**config.mk**
```make
export PLATFORM = asap7
export DESIGN_NAME = uart_tx
export DESIGN_NICKNAME = d
export VERILOG_FILES = /design/src/rtl/uart_pkg.sv /design/src/rtl/uart_baud_tick.sv /design/src/rtl/uart_tx.sv
export SDC_FILE = /design/constraint.sdc
export NUM_CORES = 1
export LEC_CHECK = 0
export ABC_AREA = 1
export BUFFER_PORTS_ARGS = -buffer_cell BUFx2_ASAP7_75t_R
export CORE_UTILIZATION = 60
export CORNER = BC
export DETAILED_ROUTE_END_ITERATION = 6
export PLACE_DENSITY = 0.83
export SETUP_SLACK_MARGIN = 40.0
export SLEW_MARGIN = 20
export SYNTH_ARGS = -nofsm -noshare
export SYNTH_HDL_FRONTEND = slang
export SYNTH_SLANG_ARGS = --single-unit
```
**constraint.sdc**
```tcl
# times in ps, capacitances in fF
create_clock -name clk -period 262 [get_ports clk]
set_input_delay 0 -clock clk [delete_from_list [all_inputs] [get_ports clk]]
set_output_delay 0 -clock clk [all_outputs]
set_load 3 [all_outputs]
```
**src/rtl/uart_pkg.sv**
```systemverilog
`default_nettype none
// ============================================================================
//  Module      : uart_pkg
//  Description : Shared UART encodings. Holds the FSM state codes and the
//                serial line levels used by both uart_tx and uart_rx.
//  Revision    : 1.0 - initial release
// ============================================================================
package uart_pkg;

    typedef logic [2:0] uart_state_t;

    localparam uart_state_t ST_IDLE   = 3'd0;
    localparam uart_state_t ST_START  = 3'd1;
    localparam uart_state_t ST_DATA   = 3'd2;
    localparam uart_state_t ST_PARITY = 3'd3;
    localparam uart_state_t ST_STOP   = 3'd4;

    localparam logic LINE_IDLE = 1'b1;
    localparam logic START_BIT = 1'b0;
    localparam logic STOP_BIT  = 1'b1;

endpackage
`default_nettype wire

```
**src/rtl/uart_baud_tick.sv**
```systemverilog
`default_nettype none
// ============================================================================
//  Module      : uart_baud_tick
//  Description : Bit-period counter. Asserts tick on the last cycle of each
//                serial bit. A clear restarts the period so the next bit is
//                full length.
//  Revision    : 1.0 - initial release
// ============================================================================
module uart_baud_tick #(
    parameter int CLKS_PER_BIT = 87
) (
    input  logic clk,
    input  logic rst,
    input  logic clear,
    output logic tick
);

    localparam int            c_cnt_w = (CLKS_PER_BIT > 1) ? $clog2(CLKS_PER_BIT) : 1;
    localparam logic [c_cnt_w-1:0] c_last = c_cnt_w'(CLKS_PER_BIT - 1);

    logic [c_cnt_w-1:0] r_cnt;

    always_ff @(posedge clk) begin
        if (rst || clear) begin
            r_cnt <= '0;
        end else if (r_cnt == c_last) begin
            r_cnt <= '0;
        end else begin
            r_cnt <= r_cnt + 1'b1;
        end
    end

    assign tick = (r_cnt == c_last);

endmodule
`default_nettype wire

```
**src/rtl/uart_tx.sv**
```systemverilog
`default_nettype none
// ============================================================================
//  Module      : uart_tx
//  Description : UART transmitter, LSB first, 8N1 by default. Define
//                UART_TX_PARITY_EN to insert a parity bit before the stop bit.
//  Revision    : 1.0 - initial release
// ============================================================================
module uart_tx #(
    parameter int CLKS_PER_BIT = 87,
    parameter int DATA_W       = 8,
    parameter int PARITY_ODD   = 0
) (
    input  logic              clk,
    input  logic              rst,
    input  logic              en,
    input  logic [DATA_W-1:0] data_in,
    input  logic              data_valid,
    output logic              ready,
    output logic              q,
    output logic              active,
    output logic              done
);

    import uart_pkg::*;

    localparam int               c_bit_w    = (DATA_W > 1) ? $clog2(DATA_W) : 1;
    localparam logic [c_bit_w-1:0] c_bit_last = c_bit_w'(DATA_W - 1);

    if (CLKS_PER_BIT < 2) begin : g_bad_clks_per_bit
        $error("uart_tx: CLKS_PER_BIT must be at least 2");
    end
    if ((PARITY_ODD != 0) && (PARITY_ODD != 1)) begin : g_bad_parity_odd
        $error("uart_tx: PARITY_ODD must be 0 or 1");
    end

    uart_state_t        r_state;
    uart_state_t        w_state_next;
    logic [DATA_W-1:0]  r_shift;
    logic [DATA_W-1:0]  w_shift_next;
    logic [c_bit_w-1:0] r_bit_cnt;
    logic [c_bit_w-1:0] w_bit_cnt_next;
    logic               r_q;
    logic               w_q_next;
    logic               w_accept;
    logic               w_tick;

`ifdef UART_TX_PARITY_EN
    localparam logic c_parity_odd = (PARITY_ODD != 0);
    logic r_parity;

    // Parity is taken from the byte at accept time, since the shifter is consumed by then.
    always_ff @(posedge clk) begin
        if (rst) begin
            r_parity <= 1'b0;
        end else if (w_accept) begin
            r_parity <= (^data_in) ^ c_parity_odd;
        end
    end
`endif

    uart_baud_tick #(
        .CLKS_PER_BIT (CLKS_PER_BIT)
    ) u_baud (
        .clk   (clk),
        .rst   (rst),
        .clear (w_accept),
        .tick  (w_tick)
    );

    always_comb begin
        w_state_next   = r_state;
        w_shift_next   = r_shift;
        w_bit_cnt_next = r_bit_cnt;
        w_accept       = 1'b0;
        case (r_state)
            ST_IDLE: begin
                if (en && data_valid) begin
                    w_accept       = 1'b1;
                    w_state_next   = ST_START;
                    w_shift_next   = data_in;
                    w_bit_cnt_next = '0;
                end
            end
            ST_START: begin
                if (w_tick) w_state_next = ST_DATA;
            end
            ST_DATA: begin
                if (w_tick) begin
                    w_shift_next = r_shift >> 1;
                    if (r_bit_cnt == c_bit_last) begin
                        w_bit_cnt_next = '0;
`ifdef UART_TX_PARITY_EN
                        w_state_next   = ST_PARITY;
`else
                        w_state_next   = ST_STOP;
`endif
                    end else begin
                        w_bit_cnt_next = r_bit_cnt + 1'b1;
                    end
                end
            end
`ifdef UART_TX_PARITY_EN
            ST_PARITY: begin
                if (w_tick) w_state_next = ST_STOP;
            end
`endif
            ST_STOP: begin
                if (w_tick) w_state_next = ST_IDLE;
            end
            default: w_state_next = ST_IDLE;
        endcase
    end

    // Line level is derived from the upcoming state so q changes on the same edge as the FSM.
    always_comb begin
        w_q_next = LINE_IDLE;
        case (w_state_next)
            ST_START: w_q_next = START_BIT;
            ST_DATA:  w_q_next = w_shift_next[0];
`ifdef UART_TX_PARITY_EN
            ST_PARITY: w_q_next = r_parity;
`endif
            ST_STOP:  w_q_next = STOP_BIT;
            default:  w_q_next = LINE_IDLE;
        endcase
    end

    always_ff @(posedge clk) begin
        if (rst) begin
            r_state   <= ST_IDLE;
            r_shift   <= '0;
            r_bit_cnt <= '0;
            r_q       <= LINE_IDLE;
        end else begin
            r_state   <= w_state_next;
            r_shift   <= w_shift_next;
            r_bit_cnt <= w_bit_cnt_next;
            r_q       <= w_q_next;
        end
    end

    assign ready  = (r_state == ST_IDLE);
    assign active = (r_state != ST_IDLE);
    assign done   = (r_state == ST_STOP) && w_tick;
    assign q      = r_q;

endmodule
`default_nettype wire

```
### Word level (Yosys, flattened, before mapping)

Cells that the tools add are included.
Widths: inputs -> output; s select.

| storage, ports and cells | value |
|---|---|
| register bits | 22 |
| input port bits | 12 |
| logic and storage cells | 41 |

| operators by class | value |
|---|---|
| add/sub/neg operators | 2 |
| eq/ne operators | 9 |
| multiplexer cells | 16 |
| reduce and logical (&&, ||, !) cells | 8 |

Operators with widths:

| operator | number |
|---|---|
| $mux 3 | 8 |
| $mux 8 | 2 |
| $pmux 8 s2 | 1 |
| $pmux 3 s4 | 1 |
| $add 7x1->7 const B | 1 |
| $eq 7x7->1 const B | 1 |
| $eq 3x1->1 const B | 2 |
| $eq 3x2->1 const B | 2 |
| $eq 3x3->1 const B | 2 |
| $pmux 3 s2 | 1 |
| $add 3x1->3 const B | 1 |
| $logic_not 3->1 | 1 |
| $reduce_and 3->1 | 1 |
| $reduce_bool 3->1 | 1 |
| $logic_and 1x1->1 | 2 |
| $mux 1 | 2 |
| $ne 2x1->1 const B | 1 |
| $ne 2x2->1 const B | 1 |
| $pmux 1 s2 | 1 |
| $reduce_bool 2->1 | 1 |
| $reduce_or 2->1 | 1 |
| $logic_or 1x1->1 | 1 |

### Logic depth before layout (Yosys ltp)

Gate-level depths: netlist of run 1.

| depth | value |
|---|---|
| depth after elaboration | 6 |
| depth in mapped cells | 7 |
| depth with buffers taken out | 7 |

### By module

A second synthesis of run 1 with hierarchy kept.

| unflattened totals | value |
|---|---|
| cells, all modules | 143 |
| area, all modules | 18.575 um^2 |

Modules (own cells, without submodules):

| module | instances | cells an instance | area an instance (um^2) |
|---|---|---|---|
| uart_tx | 1 | 101 | 13.239 |
| uart_baud_tick | 1 | 42 | 5.336 |

### Worst setup path before layout of run 1

OpenSTA, ideal clock, no wires.

| timing path | value |
|---|---|
| kind | flip-flop to flip-flop |
| from | reg u_baud.r_cnt[0] |
| to | reg u_baud.r_cnt[5] |
| library setup time | 15.2 ps |
| arrival | 146.5 ps |
| required time | 246.8 ps |
| slack | 100.3 ps |
| cell stages (with the launch flop) | 7 |
| path buffers | 0 |
| period minus slack after synthesis | 161.7 ps |
| cells stage by stage | DFFHQNx1 -> NOR2x2 -> AND3x1 -> NAND2x1 -> INVx1 -> NAND2x1 -> AND3x2 |

| between the ends | value |
|---|---|
| cells in the longest elaborated chain, start to end | 2 |
| elaborated cells on any way between the ends | 3 |

Ends and longest elaborated chain:

| what | line | source |
|---|---|---|
| from (decl) | uart_baud_tick.sv:21 | `logic [c_cnt_w-1:0] r_cnt;` |
| from (signal assigned) | uart_baud_tick.sv:29 | `r_cnt <= r_cnt + 1'b1;` |
| parallel branches: the longest is 2 deep, another holds $add 7x1->7 | - |  |

Several ways; the timed one is not identified.
A chain may end at the register's enable or synchronous reset.

### Final worst setup path of run 1

| timing path | value |
|---|---|
| from | reg u_baud.r_cnt[0] |
| to | reg r_shift[1] |

| between the ends | value |
|---|---|
| cells in the longest elaborated chain, start to end | 3 |

Ends and longest elaborated chain:

| what | line | source |
|---|---|---|
| $eq 7x7->1 | uart_baud_tick.sv:33 | `assign tick = (r_cnt == c_last);` |
| $ne 2x2->1 (no source line) | - |  |
| $reduce_and 3->1 (no source line) | - |  |
| to (signal assigned) | uart_tx.sv:136 | `r_shift <= w_shift_next;` |
| to (decl) | uart_tx.sv:38 | `logic [DATA_W-1:0] r_shift;` |

No other way between the ends.

==> flow_summary.toml, run 1 <==
[status]
outcome = "finished clean"

[cells_and_area]
drive_above_1_share_pct = 36.90
n_antenna_cell = 0
area_growth_pct = 21.09
nets = 200
fin_area_um2 = 22.77

[floorplanning]
rows = 20
floorplan.initialDensity_pct = 62.62
die_w_um = 7.598
ios = 16
design.core.area_um2 = 30.03
dieHeight_um = 7.598
dieArea_um2 = 57.73

[setup_path]
crit_fanout = 11
crit_type = "reg -> reg"
worstPathBufferInverterCount = 2
cpMaxStageDelayCell = "DFFHQNx1"
rr_startpoint = "u_baud.r_cnt[0]$_SDFF_PP0_"
cpLargestDelayFamily = "compound AO/OA/AOI/OAI gates"
cpPeakStageDelay_ps = 55
path_cells = "INVx1 -> NOR2x1 -> NAND2x1 -> OAI21x1 -> AO21x1 -> AOI21x1 -> BUFx2"
cp.required_ps = 292
end_kind = "register"
cp.arrival_ps = 215
crit_start = "u_baud.r_cnt[0]$_SDFF_PP0_"
startpoint_type = "register"

[placement]
gp_congestion = 0.4687
io_buffers = 15
dp_hpwl_um = 230.6
dpl-instance-area_um2 = 20.62

[sta]
whs_ps = 8.088
fin_crit_ps = 185.3
finalCritPeriodShare_pct = 70.72
fmax_mhz = 5397
setup_violations = 0
rsz0062_at_grt = "false"
finalSetupTns_ps = 0
slew_viol_final = 0
slew-limit-headroom_pct = 79.42
worst_pin_slew_ps = 65.86
finalHoldViolCount = 0
fin_worst_skew_ps = 2.730

[routing]
drt_pass1_iterations = 3
vias = 1314
m3_wirelength_um = 180
drt-m2-wl_um = 123
vias_per_cell = 5.789
wl_per_cell_um = 1.515
drt_iter0_drc = 44
ant_nets = 0
wl_um = 344
drc = 0
routed-wl-m4_um = 25

[yosys]
netlist_instances = 148
synth-seq-area-share_pct = 34.11
synth_nets = 160
syn_area_per_cell_um2 = 0.1271
syn_area_um2 = 18.81
ys_ff_latch = 22
yosys_warnings = 1
synth_cell_type_count = 25

[grt]
grt_max_degree = 13
use_m3_pct = 16.40
gr-total-overflow = 0
grt_use_m4_pct = 2.495
grt_usage_pct = 8.123
gr-max-usage-layer = "M2"
grt_pass1_vias = 1343
grt_pass1_wl_um = 594
use_m2_pct = 17.44

[cts]
clk_pin_slew_ps = 28
cts_root_buf = "BUFx2"
cts_buffer_depth = 2
cts_buffers = 3
htree_levels = 1
cts_tree = "built"
clock-sinks = 22
clk_latency_ps = 36
cts_setup_buffers = 0

[power]
irDropWorstVdd_mv = 7.993
p_per_area_nw_per_um2 = 10740
p_leak_nw = 13.36

[min_path]
hp-start = "data_in[0]"
worstHoldPathType = "in -> reg"

[flow_run]
max_cap_violations = 0
synthesized netlist by cell type (all sizes together):
cell,instances,area share [%]
INV,24,6.0
DFFHQN,22,34
AOI21,20,12
NOR2,15,8.2
AND3,14,7.8
NAND2,14,7.8
AO21,9,4.2
OAI21,6,3.7
AND2,5,2.3
BUF,5,2.4
NOR3,4,4.1
NAND3,3,2.6
OA21,3,1.6
OR4,2,1.1
AOI22,1,0.78
XOR2,1,0.85
final timing paths:
kind | slack [ps] | depth (start not counted) | to
worst max-delay path | 77 | 7 | r_shift[1]$_SDFFE_PP0P_
worst min register to register | 48 | 3 | q$_SDFF_PP1_
worst min-delay path | 8 | 6 | r_shift[0]$_SDFF_PP0_
worst max register to register | 77 | 7 | r_shift[1]$_SDFFE_PP0P_
power by group:
group	internal (mW)	total [mW]	switching, mW
sequential	0.132	0.136	0.00429
combinational	0.0201	0.0433	0.0232
clock	0.0248	0.0655	0.0407
worst register-to-register path: cells and delay by family, from the launching register on:
| family | cells | stage delay, ps |
|---|---|---|
| AND/OR/NAND/NOR | 2 | 27 |
| buffers and inverters | 2 | 30 |
| AO/OA/AOI/OAI | 3 | 67 |
| flip-flops | 1 | 55 |
cell families after synthesis:
kind of cell / count (synthesis) / synth area share, %
AO/OA/AOI/OAI: 39 / 22.71
XOR/XNOR: 1 / 0.8527
buffers and inverters: 29 / 8.450
flip-flops: 22 / 34.11
AND/OR/NAND/NOR: 57 / 33.88
per-stage QoR:
step	utilization (%)	power [mW]	worst slack [ps]	std cells
3_3_place_gp	68.64	0.1752	94.50	198
6_report	75.83	0.2447	76.71	227
2_1_floorplan	-	0.1688	100.3	148
5_1_grt	75.83	0.2503	72.05	227
4_1_cts	75.83	0.2447	79.43	227
3_5_place_dp	68.64	0.1757	89.35	198
metal layers:
metal	vias to the layer above	part of all wire, %
M7	-	0
M6	0	0
M2	680	36
M4	17	7.3
M3	61	52
M1	556	-
M5	0	4.1
cell usage in the layout, fill, tap and decap left out:
master    count
AOI21x1      20
XOR2x2        1
AND3x4        2
AND2x2        5
AOI22x1       1
BUFx4f        1
BUFx2        43
OA21x2        3
NAND2x2       4
INVx4         1
NOR2x1       11
OAI21x1       6
NAND3x1       3
INVx2         3
OR4x1         2
AND3x1       11
DFFHQNx1     22
AND3x2        1
NOR2x2        4
AO21x1        9
NOR3x2        1
INVx1        20
NAND2x1      10
NOR3x1        3
cell type report:
cell class,instances,area (um^2)
fillers,133,7.261
repair buffers,40,2.916
inverters,24,1.137
well taps,40,1.166
multi-input cells,97,10.80
clock buffers,4,0.3353
flip-flops and latches,22,6.415
registers in the layout, summed over array words and instances (netlist names):
signal,count
q,1
r_bit_cnt,3
r_shift,8
r_state,3
u_baud.r_cnt,7
timing repair:
item | in CTS | in global routing
resized for setup | 0 | 0
endpoints found under the hold margin | 13 | 0
hold buffers | 25 | 0
Note: power is estimated with default switching activity, not from simulation.
==> inputs of run 2 (changes only) <==
--- a/config.mk
+++ b/config.mk
@@ -7,10 +7,10 @@
 export LEC_CHECK = 0
 export ABC_AREA = 1
 export BUFFER_PORTS_ARGS = -buffer_cell BUFx2_ASAP7_75t_R
-export CORE_UTILIZATION = 60
+export CORE_UTILIZATION = 52
 export CORNER = BC
 export DETAILED_ROUTE_END_ITERATION = 6
-export PLACE_DENSITY = 0.83
+export PLACE_DENSITY = 0.76
 export SETUP_SLACK_MARGIN = 40.0
 export SLEW_MARGIN = 20
 export SYNTH_ARGS = -nofsm -noshare
==> constraint.sdc (replaced) <==
# times in ps, capacitances in fF
create_clock -name clk -period 155 [get_ports clk]
set_input_delay 0 -clock clk [delete_from_list [all_inputs] [get_ports clk]]
set_output_delay 0 -clock clk [all_outputs]
set_load 3 [all_outputs]
==> run 2 against run 1 <==
Combinational power increased by 100%. Clock power increased by 54%. Register-to-register slack got worse by 82 ps. Largest cell class unchanged. Sequential share of layout area decreased by 2.2 points. Critical path type is now reg -> out. Die area increased by 11%. The flow now finishes with violations (setup timing). Utilization decreased by 2.2 points. Global-route usage decreased by 0.98 points. Final cell count increased by 6.2%. Wire length increased by 4.1%.
==> flow_summary.toml, run 2 (synthesis gave the netlist of run 1 again) <==
[status]
outcome = "complete, but fails checks"
violations = "setup timing"

[sta]
slew_viol_final = 0
setup_ws_ps = -6.525
rsz0062_at_grt = "true"
finalCritPeriodShare_pct = 104.2
fmax_mhz = 6191
finalSetupTns_ps = -52.99
fin_worst_skew_ps = 3.704
worst_pin_slew_ps = 44.30
setup_violations = 16
fin_crit_ps = 161.5
slew-limit-headroom_pct = 86.16
finalHoldViolCount = 0

[cells_and_area]
n_antenna_cell = 0
area_growth_pct = 31.78
multi_input_area_um2 = 11.15
ff_latch_area_um2 = 6.444
nets = 212
layout_common_cells = "BUFx2, AOI21x1, DFFHQNx1"
largest_reg_flops = 8
drive_above_1_share_pct = 44.22
final_common_cell = "BUFx2"
reg.largest.list = "r_shift: 8 flops, u_baud.r_cnt: 7 flops"
fin_area_um2 = 24.79
top_register = "r_shift"
fill_cells = 162

[cts]
cts_buffers = 3
clock-sinks = 22
clk_latency_ps = 36
cts_root_buf = "BUFx2"
clk_pin_slew_ps = 27
cts_buffer_depth = 2
htree_levels = 1
cts_tree = "built"

[placement]
dpl-instance-area_um2 = 22.48
gp_congestion = 0.4780
io_buffers = 15
dp_hpwl_um = 250.4

[floorplanning]
ios = 16
die_w_um = 8.014
dieHeight_um = 8.014
floorplan.initialDensity_pct = 55.84
rows = 21
dieArea_um2 = 64.22
design.core.area_um2 = 33.68

[power]
irDropWorstVdd_mv = 5.387
power.share.clock_pct = 24.2
p_per_area_nw_per_um2 = 16890
combPwrFrac_pct = 21.2
seqPwrFrac_pct = 54.6
p_leak_nw = 16.45
p_sw_share_pct = 27.88
p_int_mw = 0.3019
p_sw_mw = 0.1167

[setup_path]
ff2ff_path_depth = 7
end_kind = "output pin"
cp.arrival_ps = 162
crit_type = "reg -> out"
cp.required_ps = 155
r2r_setup_slack_ps = -5
r2r_end = "q$_SDFF_PP1_"
startpoint_type = "register"
crit_fanout = 8
rr_startpoint = "r_state[2]$_SDFF_PP0_"

[routing]
routed-wl-m4_um = 24
wl_per_cell_um = 1.485
drc = 0
wl_um = 358
drt-m2-wl_um = 138
ant_nets = 0
m3_wirelength_um = 184
vias = 1393
drt_pass1_iterations = 2
vias_per_cell = 5.780
drt_iter0_drc = 31

[grt]
grt_max_degree = 13
grt_usage_pct = 7.146
gr-total-overflow = 0
grt_pass1_vias = 1381
grt_pass1_wl_um = 608

[min_path]
whs_endpoint = "r_shift[7]$_SDFFE_PP0P_"
worstHoldPathType = "in -> reg"
hp-start = "data_in[7]"
min_path_cells = 5

[flow_run]
max_cap_violations = 0
==> run 2: cell types whose count changed in the layout (fill, tap and decap cells not counted), moves of 3 or more <==
| cell | delta |
|---|---|
| BUFx3 | +15 |
| BUFx2 | -10 |
| BUFx6f | +7 |
| INVx1 | -3 |
==> run 2: worst max-delay path by stage <==
stage | start | to | slack, ps | cells after the start
floorplan | u_baud.r_cnt[0]$_SDFF_PP0_ | r_bit_cnt[2]$_SDFFE_PP0P_ | -3 | 7
global placement | u_baud.r_cnt[5]$_SDFF_PP0_ | q$_SDFF_PP1_ | -4 | 5
detailed placement | u_baud.r_cnt[6]$_SDFF_PP0_ | q$_SDFF_PP1_ | -5 | 6
CTS | r_state[2]$_SDFF_PP0_ | active | -4 | 6
global route | r_state[0]$_SDFF_PP0_ | q$_SDFF_PP1_ | -11 | 7
finish | r_state[2]$_SDFF_PP0_ | active | -7 | 6
==> run 2: through the flow <==
step / hold WS, ps / std cells / total power, mW / util [%] / setup WS (ps)
floorplan: 4.037 / 148 / 0.2865 / - / -2.805
global placement: 17.52 / 216 / 0.3079 / 66.75 / -3.652
detailed placement: 18.28 / 216 / 0.3091 / 66.75 / -5.294
CTS: 2.272 / 239 / 0.4159 / 72.90 / -3.561
global route: 2.590 / 241 / 0.4285 / 73.59 / -10.75
finish: 2.155 / 241 / 0.4186 / 73.59 / -6.525
==> run 2: cell type report <==
| cell class | instances | share of cell area, % |
|---|---|---|
| inverters | 24 | 4.941 |
| clock buffers | 4 | 1.176 |
| repair buffers | 51 | 17.94 |
| well taps | 42 | 4.941 |
| flip-flops and latches | 22 | 26.00 |
| multi-input cells | 98 | 45.00 |
==> run 2: timing repair <==
action	in CTS	in global routing
pin swaps	19	10
setup endpoints to repair	25	25
setup buffers	1	2
gates resized for setup	11	2
cloned	1	0
hold buffers	17	0
hold endpoints to repair	15	0
==> run 2: critical path: stages, from the launching register on <==
cell      delay [ps]
DFFHQNx1          49
NAND2x2           16
BUFx6f            14
NOR2x2             9
BUFx6f            18
INVx3              6
BUFx6f            12
==> run 2: layer usage <==
metal	global-route usage, %	vias up	share of wire [%]
M5	1.646	0	3.1
M1	-	582	-
M4	1.697	18	6.7
M7	0	-	0
M6	0	0	0
M2	16.51	727	39
M3	14.77	66	51
==> run 2: power groups by stage <==
| stage | sequential [mW] | combinational [mW] | clock, mW |
|---|---|---|---|
| 6_report | 0.228 | 0.0887 | 0.101 |
| 5_1_grt | 0.229 | 0.0920 | 0.108 |
| 4_1_cts | 0.228 | 0.0861 | 0.101 |
| 3_5_place_dp | 0.237 | 0.0722 | 0 |
| 3_3_place_gp | 0.237 | 0.0713 | 0 |
| 2_1_floorplan | 0.238 | 0.0481 | 0 |
==> inputs of run 3 (changes only) <==
--- a/config.mk
+++ b/config.mk
@@ -12,6 +12,7 @@
 export DETAILED_ROUTE_END_ITERATION = 6
 export PLACE_DENSITY = 0.76
 export SETUP_SLACK_MARGIN = 40.0
+export SKIP_CTS_REPAIR_TIMING = 1
 export SLEW_MARGIN = 20
 export SYNTH_ARGS = -nofsm -noshare
 export SYNTH_HDL_FRONTEND = slang
==> constraint.sdc (replaced) <==
# times in ps, capacitances in fF
create_clock -name clk -period 155 [get_ports clk]
set_input_delay 23.25 -clock clk [delete_from_list [all_inputs] [get_ports clk]]
set_output_delay 23.25 -clock clk [all_outputs]
set_load 3 [all_outputs]
==> run 3 against run 2 <==
The flow still finishes with violations (setup timing). Final cell count down 1.7%. Wire length down 12%. Via count down 6.3%. Clock power about the same. Critical path depth down 2. Power down 0.36%. Clock skew up 0.73 ps. Critical endpoint is now done. Die area unchanged.
==> flow_summary.toml, run 3 (synthesis gave the netlist of run 1 again) <==
[placement]
dpl-instance-area_um2 = 22.88
dp_cells = 221
io_buffers = 15
gp_congestion = 0.4733
dp_hpwl_um = 258.1

[routing]
wl_per_cell_um = 1.325
drc = 0
vias_per_cell = 5.506
drt_pass1_iterations = 2
vias = 1305
wl_um = 314
drt_iter0_drc = 26
ant_nets = 0

[sta]
finalCritPeriodShare_pct = 117.5
rsz0062_at_grt = "true"
fin_crit_ps = 182.2
slew_viol_final = 0
finalSetupTns_ps = -212.2
worst_pin_slew_ps = 40.81
setup_violations = 22
fmax_mhz = 5489
setup_ws_ps = -27.18
whs_ps = 6.510
slew-limit-headroom_pct = 87.25
finalHoldViolCount = 0
fin_worst_skew_ps = 4.437

[min_path]
worstHoldPathType = "in -> reg"
hp-start = "data_in[5]"

[cells_and_area]
largest_reg_flops = 8
utilization_pct = 73.12
reg.largest.list = "r_shift: 8 flops, u_baud.r_cnt: 7 flops"
drive_above_1_share_pct = 44.10
fin_area_um2 = 24.63
area_growth_pct = 30.93
final_cells = 237
top_register = "r_shift"
final_common_cell = "BUFx3"
layout_common_cells = "BUFx3, AOI21x1, DFFHQNx1"
nets = 208
n_antenna_cell = 0
fill_cells = 165

[cts]
clk_latency_ps = 38
clk_pin_slew_ps = 32
clock-sinks = 22
cts_buffers = 3
htree_levels = 1
cts_buffer_depth = 2
cts_tree = "built"
cts_root_buf = "BUFx2"

[setup_path]
cpMaxStageDelayCell = "DFFHQNx1"
cpLargestDelayFamily = "flip-flops"
crit_type = "reg -> out"
crit_fanout = 2
worstPathBufferInverterCount = 2
startpoint_type = "register"
cpPeakStageDelay_ps = 49
cp_common_cell = "BUFx3"
path_cells = "BUFx3 -> AND3x1 -> AND3x2 -> BUFx3"
end_kind = "output pin"
rr_startpoint = "r_state[2]$_SDFF_PP0_"
cp.required_ps = 132
crit_start = "r_state[0]$_SDFF_PP0_"
cp.arrival_ps = 159

[grt]
grt_pass1_wl_um = 537
grt_usage_pct = 6.325
grt_pass1_vias = 1310
gr-total-overflow = 0
grt_max_degree = 14

[floorplanning]
dieArea_um2 = 64.22
ios = 16
die_w_um = 8.014
floorplan.initialDensity_pct = 55.84
dieHeight_um = 8.014
rows = 21
design.core.area_um2 = 33.68

[status]
violations = "setup timing"
outcome = "complete, but fails checks"

[flow_run]
max_cap_violations = 0

[power]
p_per_area_nw_per_um2 = 16940
p_leak_nw = 17.15
irDropWorstVdd_mv = 5.652
run 3: cell type report:
cell class	count	area, um^2	area share (%)
timing repair buffer	48	4.418	17.94
tap	42	1.225	4.973
inverter	24	1.196	4.855
sequential	22	6.444	26.17
clock inverter	1	0.07290	0.2960
multi-input combinational	97	11.05	44.88
clock buffer	3	0.2187	0.8881
run 3: layer usage:
| layer | vias to the layer above | global-route usage (%) | part of all wire, % | routed length (um) |
|---|---|---|---|---|
| M6 | 0 | 0 | 0 | 0 |
| M4 | 16 | 1.760 | 3.5 | 11 |
| M5 | 0 | 2.831 | 4.5 | 14 |
| M1 | 572 | - | - | - |
| M7 | - | 0 | 0 | 0 |
| M2 | 679 | 12.73 | 40 | 127 |
| M3 | 38 | 13.45 | 51 | 160 |
run 3: worst register-to-register path, delay by kind of cell (launching register included):
| family | cells | stage delay [ps] |
|---|---|---|
| buffers and inverters | 2 | 31 |
| DFF | 1 | 50 |
| and+or+nand+nor | 5 | 81 |
run 3: where the power goes:
group / switching [mW] / leakage [nW] / internal, mW
clock network: 0.0722 / 0.179 / 0.0303
logic: 0.0429 / 13.3 / 0.0432
registers: 0.00546 / 3.66 / 0.223
run 3: final timing paths:
| kind | to | slack (ps) | cells past startpoint |
|---|---|---|---|
| hold reg to reg | r_shift[4]$_SDFFE_PP0P_ | 47 | 2 |
| setup reg to reg | u_baud.r_cnt[5]$_SDFF_PP0_ | -12 | 7 |
| hold / removal | r_shift[5]$_SDFFE_PP0P_ | 7 | 4 |
| setup / recovery | done | -27 | 4 |
run 3: through the flow:
step	power (mW)	worst slack [ps]
after CTS	0.4027	-37.75
after floorplan	0.2865	-2.805
after detailed placement	0.3082	-5.653
after global routing	0.4280	-32.03
final	0.4171	-27.18
after global placement	0.3070	-3.283
